Note: the PDK is modified. The flow below ran on ASAP7 with modified .lib files, in which the cells' delays, pin capacitances and power were randomly rescaled. The results are therefore not those of the original ASAP7. The other PDK files (.lef, .gds, wire RC) are unchanged.

## src/rtl/lsu_pkg.sv

```systemverilog
// Shared definitions for the load/store unit: RV32I funct3 codes, FSM state type,
// and the helpers that derive byte enables and the effective lane offset.
package lsu_pkg;

  localparam logic [2:0] F3_B  = 3'b000;
  localparam logic [2:0] F3_H  = 3'b001;
  localparam logic [2:0] F3_W  = 3'b010;
  localparam logic [2:0] F3_BU = 3'b100;
  localparam logic [2:0] F3_HU = 3'b101;

  typedef enum logic [1:0] {
    IDLE = 2'd0,
    REQ  = 2'd1,
    DONE = 2'd2
  } lsu_state_t;

  // size is funct3[1:0]: 00 byte, 01 half, 10 word; loads always read the full word
  function automatic logic [3:0] byte_en(input logic [1:0] size, input logic [1:0] off,
                                         input logic write);
    if (!write) return 4'b1111;
    case (size)
      2'b00:   return 4'b0001 << off;
      2'b01:   return 4'b0011 << off;
      default: return 4'b1111;
    endcase
  endfunction

  // Misaligned offset bits are dropped so a misaligned access lands aligned-down
  function automatic logic [1:0] eff_off(input logic [1:0] size, input logic [1:0] addr_lo);
    case (size)
      2'b00:   return addr_lo;
      2'b01:   return {addr_lo[1], 1'b0};
      default: return 2'b00;
    endcase
  endfunction

endpackage

```

## src/rtl/lsu_align.sv

```systemverilog
// Combinational lane logic: store byte enables / lane replication and
// load lane extraction with sign or zero extension.
module lsu_align
  import lsu_pkg::*;
#(
  parameter int DWIDTH = 32
) (
  input  logic [2:0]        funct3,
  input  logic [1:0]        off,
  input  logic              write,
  input  logic [DWIDTH-1:0] store_data,
  input  logic [DWIDTH-1:0] rdata,
  output logic [3:0]        be,
  output logic [DWIDTH-1:0] wdata,
  output logic [DWIDTH-1:0] load_data
);

  logic [DWIDTH-1:0] lane;

  always_comb begin
    be   = byte_en(funct3[1:0], off, write);
    lane = rdata >> {off, 3'b000};

    case (funct3[1:0])
      2'b00:   wdata = {4{store_data[7:0]}};
      2'b01:   wdata = {2{store_data[15:0]}};
      default: wdata = store_data;
    endcase

    case (funct3)
      F3_B:    load_data = {{24{lane[7]}}, lane[7:0]};
      F3_H:    load_data = {{16{lane[15]}}, lane[15:0]};
      F3_BU:   load_data = {24'd0, lane[7:0]};
      F3_HU:   load_data = {16'd0, lane[15:0]};
      default: load_data = lane;
    endcase
  end

endmodule

```

## src/rtl/load_store_unit.sv

```systemverilog
// RV32I data-memory access stage with valid/ready bus, stall, and fault reporting.
// Build option: define LSU_MISALIGN_TRAP_EN to fault misaligned halfword/word accesses.
//
// state | meaning
// IDLE  | waiting for LSU_Req; captures request and checks legality
// REQ   | Mem_Req asserted, waiting for Mem_Ready or timeout
// DONE  | one-cycle retire pulse, results valid
module load_store_unit
  import lsu_pkg::*;
#(
  parameter int DWIDTH         = 32,
  parameter int AWIDTH         = 32,
  parameter int TIMEOUT_CYCLES = 16
) (
  input  logic              Clk,
  input  logic              Rst_N,
  input  logic              LSU_Req,
  input  logic              LSU_Write,
  input  logic [2:0]        LSU_Funct3,
  input  logic [AWIDTH-1:0] LSU_Addr,
  input  logic [DWIDTH-1:0] LSU_Store_Data,
  output logic              LSU_Stall,
  output logic              LSU_Done,
  output logic [DWIDTH-1:0] LSU_Load_Data,
  output logic              LSU_Fault,
  output logic [AWIDTH-1:0] LSU_Fault_Addr,
  output logic              Mem_Req,
  output logic              Mem_We,
  output logic [AWIDTH-1:0] Mem_Addr,
  output logic [3:0]        Mem_Be,
  output logic [DWIDTH-1:0] Mem_Wdata,
  input  logic              Mem_Ready,
  input  logic [DWIDTH-1:0] Mem_Rdata,
  input  logic              Mem_Err
);

  localparam int TW = (TIMEOUT_CYCLES > 1) ? $clog2(TIMEOUT_CYCLES) : 1;
  localparam logic [TW-1:0] TO_LOAD = TW'((TIMEOUT_CYCLES > 0) ? TIMEOUT_CYCLES - 1 : 0);
  localparam bit TO_EN = (TIMEOUT_CYCLES != 0);

  lsu_state_t        state;
  logic [AWIDTH-1:0] addr_q;
  logic [2:0]        funct3_q;
  logic              write_q;
  logic [DWIDTH-1:0] data_q;
  logic [1:0]        off_q;
  logic [TW-1:0]     cnt_q;
  logic [DWIDTH-1:0] load_data_q;
  logic              fault_q;
  logic [AWIDTH-1:0] fault_addr_q;

  logic              funct3_ok;
  logic              misalign;
  logic              in_req;
  logic [3:0]        be;
  logic [DWIDTH-1:0] wdata;
  logic [DWIDTH-1:0] ld_ext;

  assign funct3_ok = LSU_Write ? (LSU_Funct3 inside {F3_B, F3_H, F3_W})
                               : (LSU_Funct3 inside {F3_B, F3_H, F3_W, F3_BU, F3_HU});

`ifdef LSU_MISALIGN_TRAP_EN
  assign misalign = ((LSU_Funct3[1:0] == 2'b01) && LSU_Addr[0]) ||
                    ((LSU_Funct3[1:0] == 2'b10) && (LSU_Addr[1:0] != 2'b00));
`else
  assign misalign = 1'b0;
`endif

  lsu_align #(.DWIDTH(DWIDTH)) u_align (
    .funct3     (funct3_q),
    .off        (off_q),
    .write      (write_q),
    .store_data (data_q),
    .rdata      (Mem_Rdata),
    .be         (be),
    .wdata      (wdata),
    .load_data  (ld_ext)
  );

  always_ff @(posedge Clk or negedge Rst_N) begin
    if (!Rst_N) begin
      state        <= IDLE;
      addr_q       <= '0;
      funct3_q     <= '0;
      write_q      <= 1'b0;
      data_q       <= '0;
      off_q        <= '0;
      cnt_q        <= '0;
      load_data_q  <= '0;
      fault_q      <= 1'b0;
      fault_addr_q <= '0;
    end else begin
      case (state)
        IDLE: begin
          if (LSU_Req) begin
            addr_q   <= LSU_Addr;
            funct3_q <= LSU_Funct3;
            write_q  <= LSU_Write;
            data_q   <= LSU_Store_Data;
            off_q    <= eff_off(LSU_Funct3[1:0], LSU_Addr[1:0]);
            cnt_q    <= TO_LOAD;
            if (funct3_ok && !misalign) begin
              state <= REQ;
            end else begin
              state        <= DONE;
              fault_q      <= 1'b1;
              fault_addr_q <= LSU_Addr;
              load_data_q  <= '0;
            end
          end
        end
        REQ: begin
          if (Mem_Ready) begin
            state        <= DONE;
            fault_q      <= Mem_Err;
            fault_addr_q <= Mem_Err ? addr_q : '0;
            load_data_q  <= (Mem_Err || write_q) ? '0 : ld_ext;
          end else if (TO_EN && (cnt_q == '0)) begin
            state        <= DONE;
            fault_q      <= 1'b1;
            fault_addr_q <= addr_q;
            load_data_q  <= '0;
          end else begin
            cnt_q <= cnt_q - 1'b1;
          end
        end
        DONE:    state <= IDLE;
        default: state <= IDLE;
      endcase
    end
  end

  // Bus outputs are qualified by REQ so nothing leaks onto the bus outside an access
  assign in_req         = (state == REQ);
  assign Mem_Req        = in_req;
  assign Mem_We         = in_req && write_q;
  assign Mem_Addr       = in_req ? {addr_q[AWIDTH-1:2], 2'b00} : '0;
  assign Mem_Be         = in_req ? be : 4'b0000;
  assign Mem_Wdata      = (in_req && write_q) ? wdata : '0;

  assign LSU_Stall      = ((state == IDLE) && LSU_Req) || in_req;
  assign LSU_Done       = (state == DONE);
  assign LSU_Load_Data  = load_data_q;
  assign LSU_Fault      = fault_q;
  assign LSU_Fault_Addr = fault_addr_q;

endmodule
```

## config.mk

```make
export PLATFORM = asap7
export DESIGN_NAME = load_store_unit
export DESIGN_NICKNAME = d
export VERILOG_FILES = /design/src/rtl/lsu_pkg.sv /design/src/rtl/lsu_align.sv /design/src/rtl/load_store_unit.sv
export SDC_FILE = /design/constraint.sdc
export NUM_CORES = 1
export LEC_CHECK = 0
export BUFFER_PORTS_ARGS = -buffer_cell BUFx2_ASAP7_75t_R
export CAP_MARGIN = 20
export CORE_MARGIN = 1
export CORE_UTILIZATION = 25
export CORNER = TC
export DETAILED_ROUTE_END_ITERATION = 16
export PLACE_DENSITY_LB_ADDON = 0.05
export SETUP_SLACK_MARGIN = 30.0
export SYNTH_ARGS = -nofsm -noshare
export SYNTH_HDL_FRONTEND = slang
export SYNTH_SLANG_ARGS = --single-unit
export TC_NLDM_LIB_FILES = /design/modified/asap7sc7p5t_AO_RVT_TT_nldm_211120.lib /design/modified/asap7sc7p5t_INVBUF_RVT_TT_nldm_220122.lib /design/modified/asap7sc7p5t_OA_RVT_TT_nldm_211120.lib /design/modified/asap7sc7p5t_SIMPLE_RVT_TT_nldm_211120.lib /design/modified/asap7sc7p5t_SEQ_RVT_TT_nldm_220123.lib
export TNS_END_PERCENT = 20
```

## constraint.sdc

```tcl
# times in ps, capacitances in fF
create_clock -name Clk -period 1190 [get_ports Clk]
set_input_delay 238 -clock Clk [delete_from_list [all_inputs] [get_ports Clk]]
set_output_delay 238 -clock Clk [all_outputs]
set_load 2 [all_outputs]
```

## asap7_excerpts/config.mk

```make
# From asap7/config.mk (excerpt)
# A value set with ?= is a default, which the design's own settings replace.
export DONT_USE_CELLS          = *x1p*_ASAP7* *xp*_ASAP7*
export DONT_USE_CELLS          += SDF* ICG*
export MIN_ROUTING_LAYER       ?= M2
export MIN_CLK_ROUTING_LAYER   ?= M4
export MAX_ROUTING_LAYER       ?= M7
```

## asap7_excerpts/tech.lef

```lef
# From asap7/lef/asap7_tech_1x_201209.lef (excerpt)
LAYER M2
  TYPE ROUTING ;
  DIRECTION HORIZONTAL ;
  WIDTH 0.018 ;
  PITCH 0.045 0.036 ;
END M2
LAYER M3
  TYPE ROUTING ;
  DIRECTION VERTICAL ;
  PITCH 0.036 ;
  WIDTH 0.018 ;
END M3
LAYER M4
  TYPE ROUTING ;
  DIRECTION HORIZONTAL ;
  PITCH 0.048 ;
  WIDTH 0.024 ;
END M4
LAYER M5
  TYPE ROUTING ;
  DIRECTION VERTICAL ;
  PITCH 0.048 ;
  WIDTH 0.024 ;
END M5
LAYER M6
  TYPE ROUTING ;
  DIRECTION HORIZONTAL ;
  PITCH 0.064 ;
  WIDTH 0.032 ;
END M6
LAYER M7
  TYPE ROUTING ;
  DIRECTION VERTICAL ;
  PITCH 0.064 ;
  WIDTH 0.032 ;
  TYPE ROUTING ;
  DIRECTION VERTICAL ;
END M7
# From asap7/lef/asap7sc7p5t_28_R_1x_220121a.lef (excerpt)
SITE asap7sc7p5t
  CLASS CORE ;
  SIZE 0.054 BY 0.270 ;
END asap7sc7p5t
```

## asap7_excerpts/setRC.tcl

```tcl
# From asap7/setRC.tcl (excerpt)
# Resistance in kohm and capacitance in fF, per um of wire. Final timing uses extracted values instead.
set_layer_rc -layer M2 -resistance 4.62311E-02 -capacitance 1.84542E-01
set_layer_rc -layer M3 -resistance 3.63251E-02 -capacitance 1.53955E-01
set_layer_rc -layer M4 -resistance 2.03083E-02 -capacitance 1.89434E-01
set_layer_rc -layer M5 -resistance 1.93005E-02 -capacitance 1.71593E-01
set_layer_rc -layer M6 -resistance 1.18619E-02 -capacitance 1.76146E-01
set_layer_rc -layer M7 -resistance 1.25311E-02 -capacitance 1.47030E-01
set_wire_rc -signal -resistance 3.23151E-02 -capacitance 1.73323E-01
set_wire_rc -clock -resistance 5.13971E-02 -capacitance 1.44549E-01
```

## asap7_excerpts/modified/cells.lib

```liberty
/* modified .lib (not the original values) */
/* Excerpt of the modified library that the flow read. Cells: for some kinds of gate, the type with
   the most instances after synthesis. It also covers part of the worst setup path after synthesis.
   Delay tables are given for some arcs of that path, cut to the rows and columns near its slews and
   loads. Further tables are examples, with their first few index points only. Units and nominal
   conditions, the same in each file, are given once. Other cells, attributes and tables are
   omitted. */
/* /design/modified/asap7sc7p5t_AO_RVT_TT_nldm_211120.lib (modified) */
library (asap7sc7p5t_AO_RVT_TT_nldm_211120) {
  delay_model : table_lookup;
  capacitive_load_unit (1,ff);
  leakage_power_unit : "1pW";
  time_unit : "1ps";
  voltage_unit : "1V";
  input_threshold_pct_fall : 50;
  input_threshold_pct_rise : 50;
  nom_voltage : 0.7;
  output_threshold_pct_fall : 50;
  output_threshold_pct_rise : 50;
  slew_lower_threshold_pct_fall : 10;
  slew_lower_threshold_pct_rise : 10;
  slew_upper_threshold_pct_fall : 90;
  slew_upper_threshold_pct_rise : 90;
  lu_table_template (delay_template_7x7_x1) {
    variable_1 : input_net_transition;
    variable_2 : total_output_net_capacitance;
  }
  power_lut_template (power_template_7x7_x1) {
    variable_1 : input_transition_time;
    variable_2 : total_output_net_capacitance;
  }
  cell (AO21x1_ASAP7_75t_R) {
    area : 0.08748;
    leakage_power () {
      value : 94.6397;
    }
    pin (Y) {
      direction : output;
      function : "(A1 * A2) + (B)";
      timing () {
        related_pin : "A1";
        timing_sense : positive_unate;
        timing_type : combinational;
        cell_rise (delay_template_7x7_x1) {
          index_1 ("5, 10");
          index_2 ("0.72, 1.44");
          values ( \
            "22.8868, 27.3788", \
            "24.4075, 28.8974" \
          );
        }
      }
      internal_power () {
        related_pin : "B";
        when : "(!A1 * !A2)";
        rise_power (power_template_7x7_x1) {
          index_1 ("5, 10");
          index_2 ("0.72, 1.44, 2.88");
          values ( \
            "0.0788362, 0.0819983, 0.0845871", \
            "0.0755914, 0.0785749, 0.0812588" \
          );
        }
      }
    }
    pin (A1) {
      direction : input;
      capacitance : 0.528224;
      rise_capacitance : 0.528224;
      fall_capacitance : 0.520105;
    }
    pin (A2) {
      direction : input;
      capacitance : 0.541519;
      rise_capacitance : 0.541519;
      fall_capacitance : 0.541129;
    }
    pin (B) {
      direction : input;
      capacitance : 0.5422;
      rise_capacitance : 0.536284;
      fall_capacitance : 0.5422;
    }
  }
}
/* /design/modified/asap7sc7p5t_INVBUF_RVT_TT_nldm_220122.lib (modified) */
library (asap7sc7p5t_INVBUF_RVT_TT_nldm_211120) {
  lu_table_template (delay_template_7x7_x1) {
    variable_1 : input_net_transition;
    variable_2 : total_output_net_capacitance;
  }
  cell (BUFx2_ASAP7_75t_R) {
    area : 0.0729;
    leakage_power () {
      value : 83.2199;
    }
    pin (Y) {
      direction : output;
      function : "A";
      timing () {
        related_pin : "A";
        timing_sense : positive_unate;
        timing_type : combinational;
        cell_rise (delay_template_7x7_x1) {
          index_1 ("40, 80");
          index_2 ("2.88, 5.76, 11.52, 23.04");
          values ( \
            "47.1808, 56.4268, 73.9889, 108.673", \
            "58.5018, 67.8148, 85.4713, 120.237" \
          );
        }
      }
    }
    pin (A) {
      direction : input;
      capacitance : 0.614421;
      rise_capacitance : 0.614421;
      fall_capacitance : 0.614364;
    }
  }
  cell (INVx1_ASAP7_75t_R) {
    area : 0.04374;
    leakage_power () {
      value : 35.2996;
    }
    pin (Y) {
      direction : output;
      function : "!A";
      timing () {
        related_pin : "A";
        timing_sense : negative_unate;
        timing_type : combinational;
        cell_fall (delay_template_7x7_x1) {
          index_1 ("20, 40, 80");
          index_2 ("0.72, 1.44, 2.88");
          values ( \
            "8.69125, 11.5019, 15.8255", \
            "11.4113, 15.3274, 21.1416", \
            "14.9275, 20.3974, 28.5491" \
          );
        }
      }
    }
    pin (A) {
      direction : input;
      capacitance : 0.756312;
      rise_capacitance : 0.756312;
      fall_capacitance : 0.755969;
    }
  }
}
/* /design/modified/asap7sc7p5t_OA_RVT_TT_nldm_211120.lib (modified) */
library (asap7sc7p5t_OA_RVT_TT_nldm_211120) {
  lu_table_template (delay_template_7x7_x1) {
    variable_1 : input_net_transition;
    variable_2 : total_output_net_capacitance;
  }
  power_lut_template (power_template_7x7_x1) {
    variable_1 : input_transition_time;
    variable_2 : total_output_net_capacitance;
  }
  cell (OA211x2_ASAP7_75t_R) {
    area : 0.11664;
    leakage_power () {
      value : 174.291;
    }
    pin (Y) {
      direction : output;
      function : "(A1 * B * C) + (A2 * B * C)";
      timing () {
        related_pin : "A1";
        timing_sense : positive_unate;
        timing_type : combinational;
        cell_rise (delay_template_7x7_x1) {
          index_1 ("5, 10");
          index_2 ("1.44, 2.88");
          values ( \
            "24.7467, 28.6851", \
            "26.0722, 30.0154" \
          );
        }
      }
      internal_power () {
        related_pin : "C";
        when : "(!A1 * A2 * B)";
        rise_power (power_template_7x7_x1) {
          index_1 ("5, 10, 20");
          index_2 ("1.44, 2.88");
          values ( \
            "0.151434, 0.156409", \
            "0.149848, 0.154934", \
            "0.148719, 0.153415" \
          );
        }
      }
    }
    pin (A1) {
      direction : input;
      capacitance : 0.536901;
      rise_capacitance : 0.531435;
      fall_capacitance : 0.536901;
    }
    pin (A2) {
      direction : input;
      capacitance : 0.568599;
      rise_capacitance : 0.568316;
      fall_capacitance : 0.568599;
    }
    pin (B) {
      direction : input;
      capacitance : 0.433193;
      rise_capacitance : 0.433193;
      fall_capacitance : 0.426304;
    }
    pin (C) {
      direction : input;
      capacitance : 0.444899;
      rise_capacitance : 0.444899;
      fall_capacitance : 0.435442;
    }
  }
}
/* /design/modified/asap7sc7p5t_SIMPLE_RVT_TT_nldm_211120.lib (modified) */
library (asap7sc7p5t_SIMPLE_RVT_TT_nldm_211120) {
  lu_table_template (delay_template_7x7_x1) {
    variable_1 : input_net_transition;
    variable_2 : total_output_net_capacitance;
  }
  cell (AND2x2_ASAP7_75t_R) {
    area : 0.08748;
    leakage_power () {
      value : 136.305;
    }
    pin (Y) {
      direction : output;
      function : "(A * B)";
      timing () {
        related_pin : "A";
        timing_sense : positive_unate;
        timing_type : combinational;
        cell_rise (delay_template_7x7_x1) {
          index_1 ("5, 10");
          index_2 ("1.44, 2.88");
          values ( \
            "20.4065, 24.1694", \
            "21.6785, 25.4301" \
          );
        }
      }
    }
    pin (A) {
      direction : input;
      capacitance : 0.628324;
      rise_capacitance : 0.628324;
      fall_capacitance : 0.611134;
    }
    pin (B) {
      direction : input;
      capacitance : 0.684219;
      rise_capacitance : 0.683832;
      fall_capacitance : 0.684219;
    }
  }
  cell (NAND2x1_ASAP7_75t_R) {
    area : 0.08748;
    leakage_power () {
      value : 51.0919;
    }
    pin (Y) {
      direction : output;
      function : "(!A) + (!B)";
      timing () {
        related_pin : "A";
        timing_sense : negative_unate;
        timing_type : combinational;
        cell_rise (delay_template_7x7_x1) {
          index_1 ("20, 40, 80");
          index_2 ("5.76, 11.52");
          values ( \
            "35.697, 58.295", \
            "43.2844, 65.6336", \
            "57.7634, 80.8106" \
          );
        }
      }
    }
    pin (A) {
      direction : input;
      capacitance : 1.0595;
      rise_capacitance : 1.0595;
      fall_capacitance : 1.02075;
    }
    pin (B) {
      direction : input;
      capacitance : 1.05965;
      rise_capacitance : 1.05806;
      fall_capacitance : 1.05965;
    }
  }
  cell (NOR2x1_ASAP7_75t_R) {
    area : 0.08748;
    leakage_power () {
      value : 69.7534;
    }
    pin (Y) {
      direction : output;
      function : "(!A * !B)";
      timing () {
        related_pin : "B";
        timing_sense : negative_unate;
        timing_type : combinational;
        cell_fall (delay_template_7x7_x1) {
          index_1 ("20, 40, 80");
          index_2 ("0.72, 1.44, 2.88, 5.76");
          values ( \
            "11.2148, 14.2407, 19.0723, 28.127", \
            "14.6672, 18.7914, 25.1561, 34.938", \
            "19.3809, 24.9221, 33.7002, 46.7545" \
          );
        }
      }
    }
    pin (A) {
      direction : input;
      capacitance : 0.871183;
      rise_capacitance : 0.838456;
      fall_capacitance : 0.871183;
    }
    pin (B) {
      direction : input;
      capacitance : 0.884947;
      rise_capacitance : 0.884947;
      fall_capacitance : 0.882798;
    }
  }
  cell (OR2x2_ASAP7_75t_R) {
    area : 0.08748;
    leakage_power () {
      value : 165.205;
    }
    pin (Y) {
      direction : output;
      function : "(A) + (B)";
      timing () {
        related_pin : "A";
        timing_sense : positive_unate;
        timing_type : combinational;
        cell_rise (delay_template_7x7_x1) {
          index_1 ("5, 10");
          index_2 ("1.44, 2.88");
          values ( \
            "20.9329, 24.7499", \
            "22.9289, 26.7639" \
          );
        }
      }
    }
    pin (A) {
      direction : input;
      capacitance : 0.638463;
      rise_capacitance : 0.624277;
      fall_capacitance : 0.638463;
    }
    pin (B) {
      direction : input;
      capacitance : 0.656163;
      rise_capacitance : 0.656163;
      fall_capacitance : 0.654644;
    }
  }
  cell (TIEHIx1_ASAP7_75t_R) {
    area : 0.04374;
    leakage_power () {
      value : 1.00836;
    }
    pin (H) {
      direction : output;
      function : "1";
    }
  }
}
/* /design/modified/asap7sc7p5t_SEQ_RVT_TT_nldm_220123.lib (modified) */
library (asap7sc7p5t_SEQ_RVT_TT_nldm_220123) {
  lu_table_template (delay_template_7x7) {
    variable_1 : input_net_transition;
    variable_2 : total_output_net_capacitance;
  }
  power_lut_template (passive_power_template_7x1) {
    variable_1 : input_transition_time;
  }
  cell (DFFASRHQNx1_ASAP7_75t_R) {
    area : 0.37908;
    leakage_power () {
      value : 337.609;
    }
    pin (QN) {
      direction : output;
      function : "IQN";
      timing () {
        related_pin : "CLK";
        timing_sense : non_unate;
        timing_type : rising_edge;
        cell_rise (delay_template_7x7) {
          index_1 ("5, 10, 20");
          index_2 ("1.44, 2.88, 5.76, 11.52");
          values ( \
            "77.9322, 89.7022, 109.17, 142.674", \
            "80.3099, 92.088, 111.557, 145.061", \
            "84.9643, 96.7296, 116.192, 149.724" \
          );
        }
      }
    }
    pin (CLK) {
      direction : input;
      capacitance : 0.476786;
      rise_capacitance : 0.476786;
      fall_capacitance : 0.474929;
      internal_power () {
        when : "(!D * !RESETN * !SETN * !QN)";
        rise_power (passive_power_template_7x1) {
          index_1 ("5, 10");
          values ( \
            "0.293715, 0.290519" \
          );
        }
      }
    }
    pin (D) {
      direction : input;
      capacitance : 0.578529;
      rise_capacitance : 0.578529;
      fall_capacitance : 0.575518;
    }
    pin (RESETN) {
      direction : input;
      capacitance : 0.761984;
      rise_capacitance : 0.761984;
      fall_capacitance : 0.759444;
    }
    pin (SETN) {
      direction : input;
      capacitance : 1.11183;
      rise_capacitance : 1.10956;
      fall_capacitance : 1.11183;
    }
    ff (IQN,IQNN) {
      clear : "!SETN";
      clocked_on : "CLK";
      next_state : "!D";
      preset : "!RESETN";
    }
  }
}
```

# results with the modified .lib
Use of the excerpt's cells after synthesis

Cells by type:

| cell type                     | number | area of all instances (µm²) |
|---|---|---|
| DFFASRHQNx1                   | 141    | 53.450 |
| INVx1                         | 106    | 4.636 |
| AO21x1                        | 93     | 8.136 |
| NOR2x1                        | 74     | 6.474 |
| OA211x2                       | 65     | 7.582 |
| NAND2x1                       | 65     | 5.686 |
| BUFx2                         | 58     | 4.228 |
| AND2x2                        | 48     | 4.199 |
| OR2x2                         | 24     | 2.100 |
| TIEHIx1                       | 1      | 0.044 |
| types not in the excerpt (21) | 146    | 17.190 |
| all cells                     | 821    | 113.724 |

Worst setup path after synthesis, arc by arc

Ideal clock, no wire load.

Path type: register to output
Clock arrival at the launching flip-flop: 0.0 ps

Arcs:

| cell type   | arc     | transitions | slew at the input (ps) | fanout | load (fF) | arc delay (ps) | output arrival (ps) |
|---|---|---|---|---|---|---|---|
| DFFASRHQNx1 | CLK->QN | rise->rise  | 0.0                    | 7      | 4.93      | 101.1          | 101.1 |
| INVx1       | A->Y    | rise->fall  | 77.7                   | 4      | 2.83      | 27.8           | 129.0 |
| NAND2x1     | A->Y    | fall->rise  | 31.3                   | 9      | 7.47      | 46.7           | 175.7 |
| BUFx2       | A->Y    | rise->rise  | 73.9                   | 10     | 9.25      | 76.8           | 252.4 |
| BUFx2       | A->Y    | rise->rise  | 68.4                   | 10     | 8.85      | 74.0           | 326.4 |
| NOR2x1      | B->Y    | rise->fall  | 65.6                   | 1      | 2.00      | 25.8           | 352.2 |

Data arrival time: 352.2 ps
Required time: 952.0 ps
Slack: 599.8 ps

# results with the modified .lib
==> run metrics <==
outcome=finished clean; Die Width=23.3 um; Vias per Instance=6.57; crit path max fanout=63; Setup crit end=Mem_Be[0]; R2R setup slack=613 ps; drt first-iter violations=163; Routed wire per std cell=2.60 um; RSZ-0062 raised after global routing=no; CTS Buffer Depth=2; routed wl M3=1570 um; Antenna Violating Nets Remaining=0; final wirelength=3460 um; critical path's most frequent cell=INVx1; Final Wtd Congestion=0.528; CP peak stage delay=115 ps; first-pass GRT wire length=5040 um; Worst Setup End Kind=output pin; CP Launch Point=state[0]; Final Hold Viols=0; Clock Root Buffer=BUFx8; slew of the pin with the lowest slew margin=245 ps; synth top area cells=DFFASRHQNx1 (47%), AO21x1 (7.2%), OA211x2 (6.7%); Yosys warning total=1; endpoints failing setup=0; Max-cap violations=0; Placement Rows=78; Fmax=1.25 GHz; worst r2r src=off_q[1]; Final period util=0.672; Worst IR Drop VDD=1610 uV; Seq cells post-synth=141; final net count=1268; r2r worst-path depth=6; Tmin final=800 ps; core region area=448 sq um; insertion delay to the later sink of the worst-skew pair=137 ps; post-CTS sizing=0; DR vias=8756; Slew HR=0.233; post-CTS setup buffer count=0; I/O pins=242; DRC=0; Worst Clk Skew=10.1 ps; Mapped Cells=821; final slew viol count=0; Syn Area/Cell=0.139 sq um; vias in the first global route=8211; post-synth cell types=31; clock buffer count from CTS=17; area delta synth->final=26.9%; register area share after synthesis=0.470; share of cells above drive strength 1=0.372; post-placement cell area=138 sq um; TritonCTS sink count=141; min-delay worst type=flop to flop; hpwl dp=2430 um; top cell type by total area after synthesis=DFFASRHQNx1; top-area cell type share of the netlist area=0.470; M4 Routed Length=273 um; WL M2=1460 um; Starting Density=0.254; CP Launch Type=flop; port bufs=239; CTS tree=done; crit path cell chain=INVx1, NAND2x1, BUFx6f, INVx1, AND2x2, BUFx2; crit path kind=flop to output pin; Finished Cell Area=144 sq um; grt ovf=0; drt pass-1 iters=4; Leak=88.1 nW; GRT Util Overall=0.0779; Die Footprint=544 sq um; PwrDens=5970 nW/um^2; CTS H-Tree Depth=4; Clk pin slew, worst setup/hold paths=21 ps; WP data arrival=562 ps; n_diodes=0; Die Y=23.3 um; Worst R2R End=LSU_Load_Data[17]; Req. time, crit path=952 ps; Worst path slowest cell=DFFASRHQNx1; setup TNS=0 ps; hold buffer count at CTS=0; Post-Syn Area=114 sq um; largest net degree at the start of global routing=82
cells in the final DEF (no fill, tap or decap), types with 48 or more instances in the layout:
cell         synthesis  routed
NAND2x1             65      65
BUFx2               58     239
INVx1              106     106
DFFASRHQNx1        141     141
AOI21x1             51      51
AND2x2              48      48
NOR2x1              74      74
AO21x1              93      93
TIEHIx1              1     141
OA211x2             65      65
metrics by stage:
step            util  hold WS [ps]  setup WS [ps]  cells  total power [mW]
6_report       0.322          82.8            390   1332             0.862
5_1_grt        0.322          77.7            357   1332             0.904
4_1_cts        0.322          82.6            368   1332             0.875
3_5_place_dp   0.307          83.2            520   1300             0.701
3_3_place_gp   0.307          83.5            524   1300             0.701
2_1_floorplan      -          75.3            600    962             0.605
routing by layer:
layer,GRT usage,share of wire,vias up
M1,-,-,3265
M2,0.177,0.42,4944
M3,0.143,0.45,412
M4,0.0368,0.079,135
M5,0.0283,0.046,0
M6,0,0,0
M7,0,0,-
worst max-delay path, delay by kind of cell, from the launching register on:
kind / cells / cell delay [ps]
buf+inv: 4 / 234
flops: 1 / 115
simple gates: 2 / 70
worst min-delay path by stage:
stage,from,to,cells past startpoint
6_report,LSU_Fault_Addr[2],LSU_Fault_Addr[2],1
5_1_grt,Rst_N,addr_q[9],1
4_1_cts,LSU_Load_Data[7],LSU_Load_Data[7],1
3_5_place_dp,LSU_Load_Data[7],LSU_Load_Data[7],1
3_3_place_gp,LSU_Fault_Addr[5],LSU_Fault_Addr[5],1
2_1_floorplan,LSU_Load_Data[7],LSU_Load_Data[7],1
kinds of logic (layout without fill, tap and decap cells):
family / Yosys count / in the layout / share of synthesized area
AOI/OAI and AO/OA: 268 / 268 / 0.257
and+or+nand+nor: 237 / 237 / 0.185
other: 2 / 143 / 0.000769
DFF: 141 / 141 / 0.470
buffers and inverters: 173 / 387 / 0.0864
where the power goes:
group | internal [mW] | total (mW) | switching (mW)
Sequential | 0.246 | 0.300 | 0.0542
Clock | 0.102 | 0.173 | 0.0708
Combinational | 0.158 | 0.389 | 0.230
Total | 0.506 | 0.862 | 0.356
cells in the mapped netlist:
| cell | number |
|---|---|
| AO22x1 | 1 |
| OR2x2 | 24 |
| INVx2 | 1 |
| TIELOx1 | 1 |
| AO221x1 | 16 |
| DFFASRHQNx1 | 141 |
| NAND2x1 | 65 |
| AND3x1 | 8 |
| OR3x1 | 9 |
| BUFx3 | 4 |
| AND2x2 | 48 |
| OA211x2 | 65 |
| BUFx5 | 1 |
| NAND3x2 | 1 |
| AO21x1 | 93 |
| NOR2x1 | 74 |
| OR4x1 | 4 |
| OAI22x1 | 1 |
| AOI22x1 | 1 |
| AO32x1 | 7 |
| AO21x2 | 1 |
| OAI21x1 | 6 |
| BUFx2 | 58 |
| BUFx6f | 3 |
| OA21x2 | 18 |
| AND4x1 | 2 |
| INVx1 | 106 |
| TIEHIx1 | 1 |
| AND5x1 | 2 |
| AOI211x1 | 8 |
| AOI21x1 | 51 |
sequential cells by signal (all words and copies together) (netlist names):
signal,flops
LSU_Fault,1
cnt_q,4
state,2
funct3_q,3
addr_q,32
data_q,32
off_q,2
LSU_Fault_Addr,32
LSU_Load_Data,32
write_q,1
final cells by class:
class / count / area, sq um
Fill cell: 2296 / 304
Sequential cell: 141 / 53.5
Multi-Input combinational cell: 505 / 50.4
Timing Repair Buffer: 248 / 18.4
Tie cell: 143 / 6.25
Clock buffer: 21 / 5.90
Inverter: 107 / 4.69
Tap cell: 156 / 4.55
Clock inverter: 11 / 0.758
(Power assumes the default switching activity.)
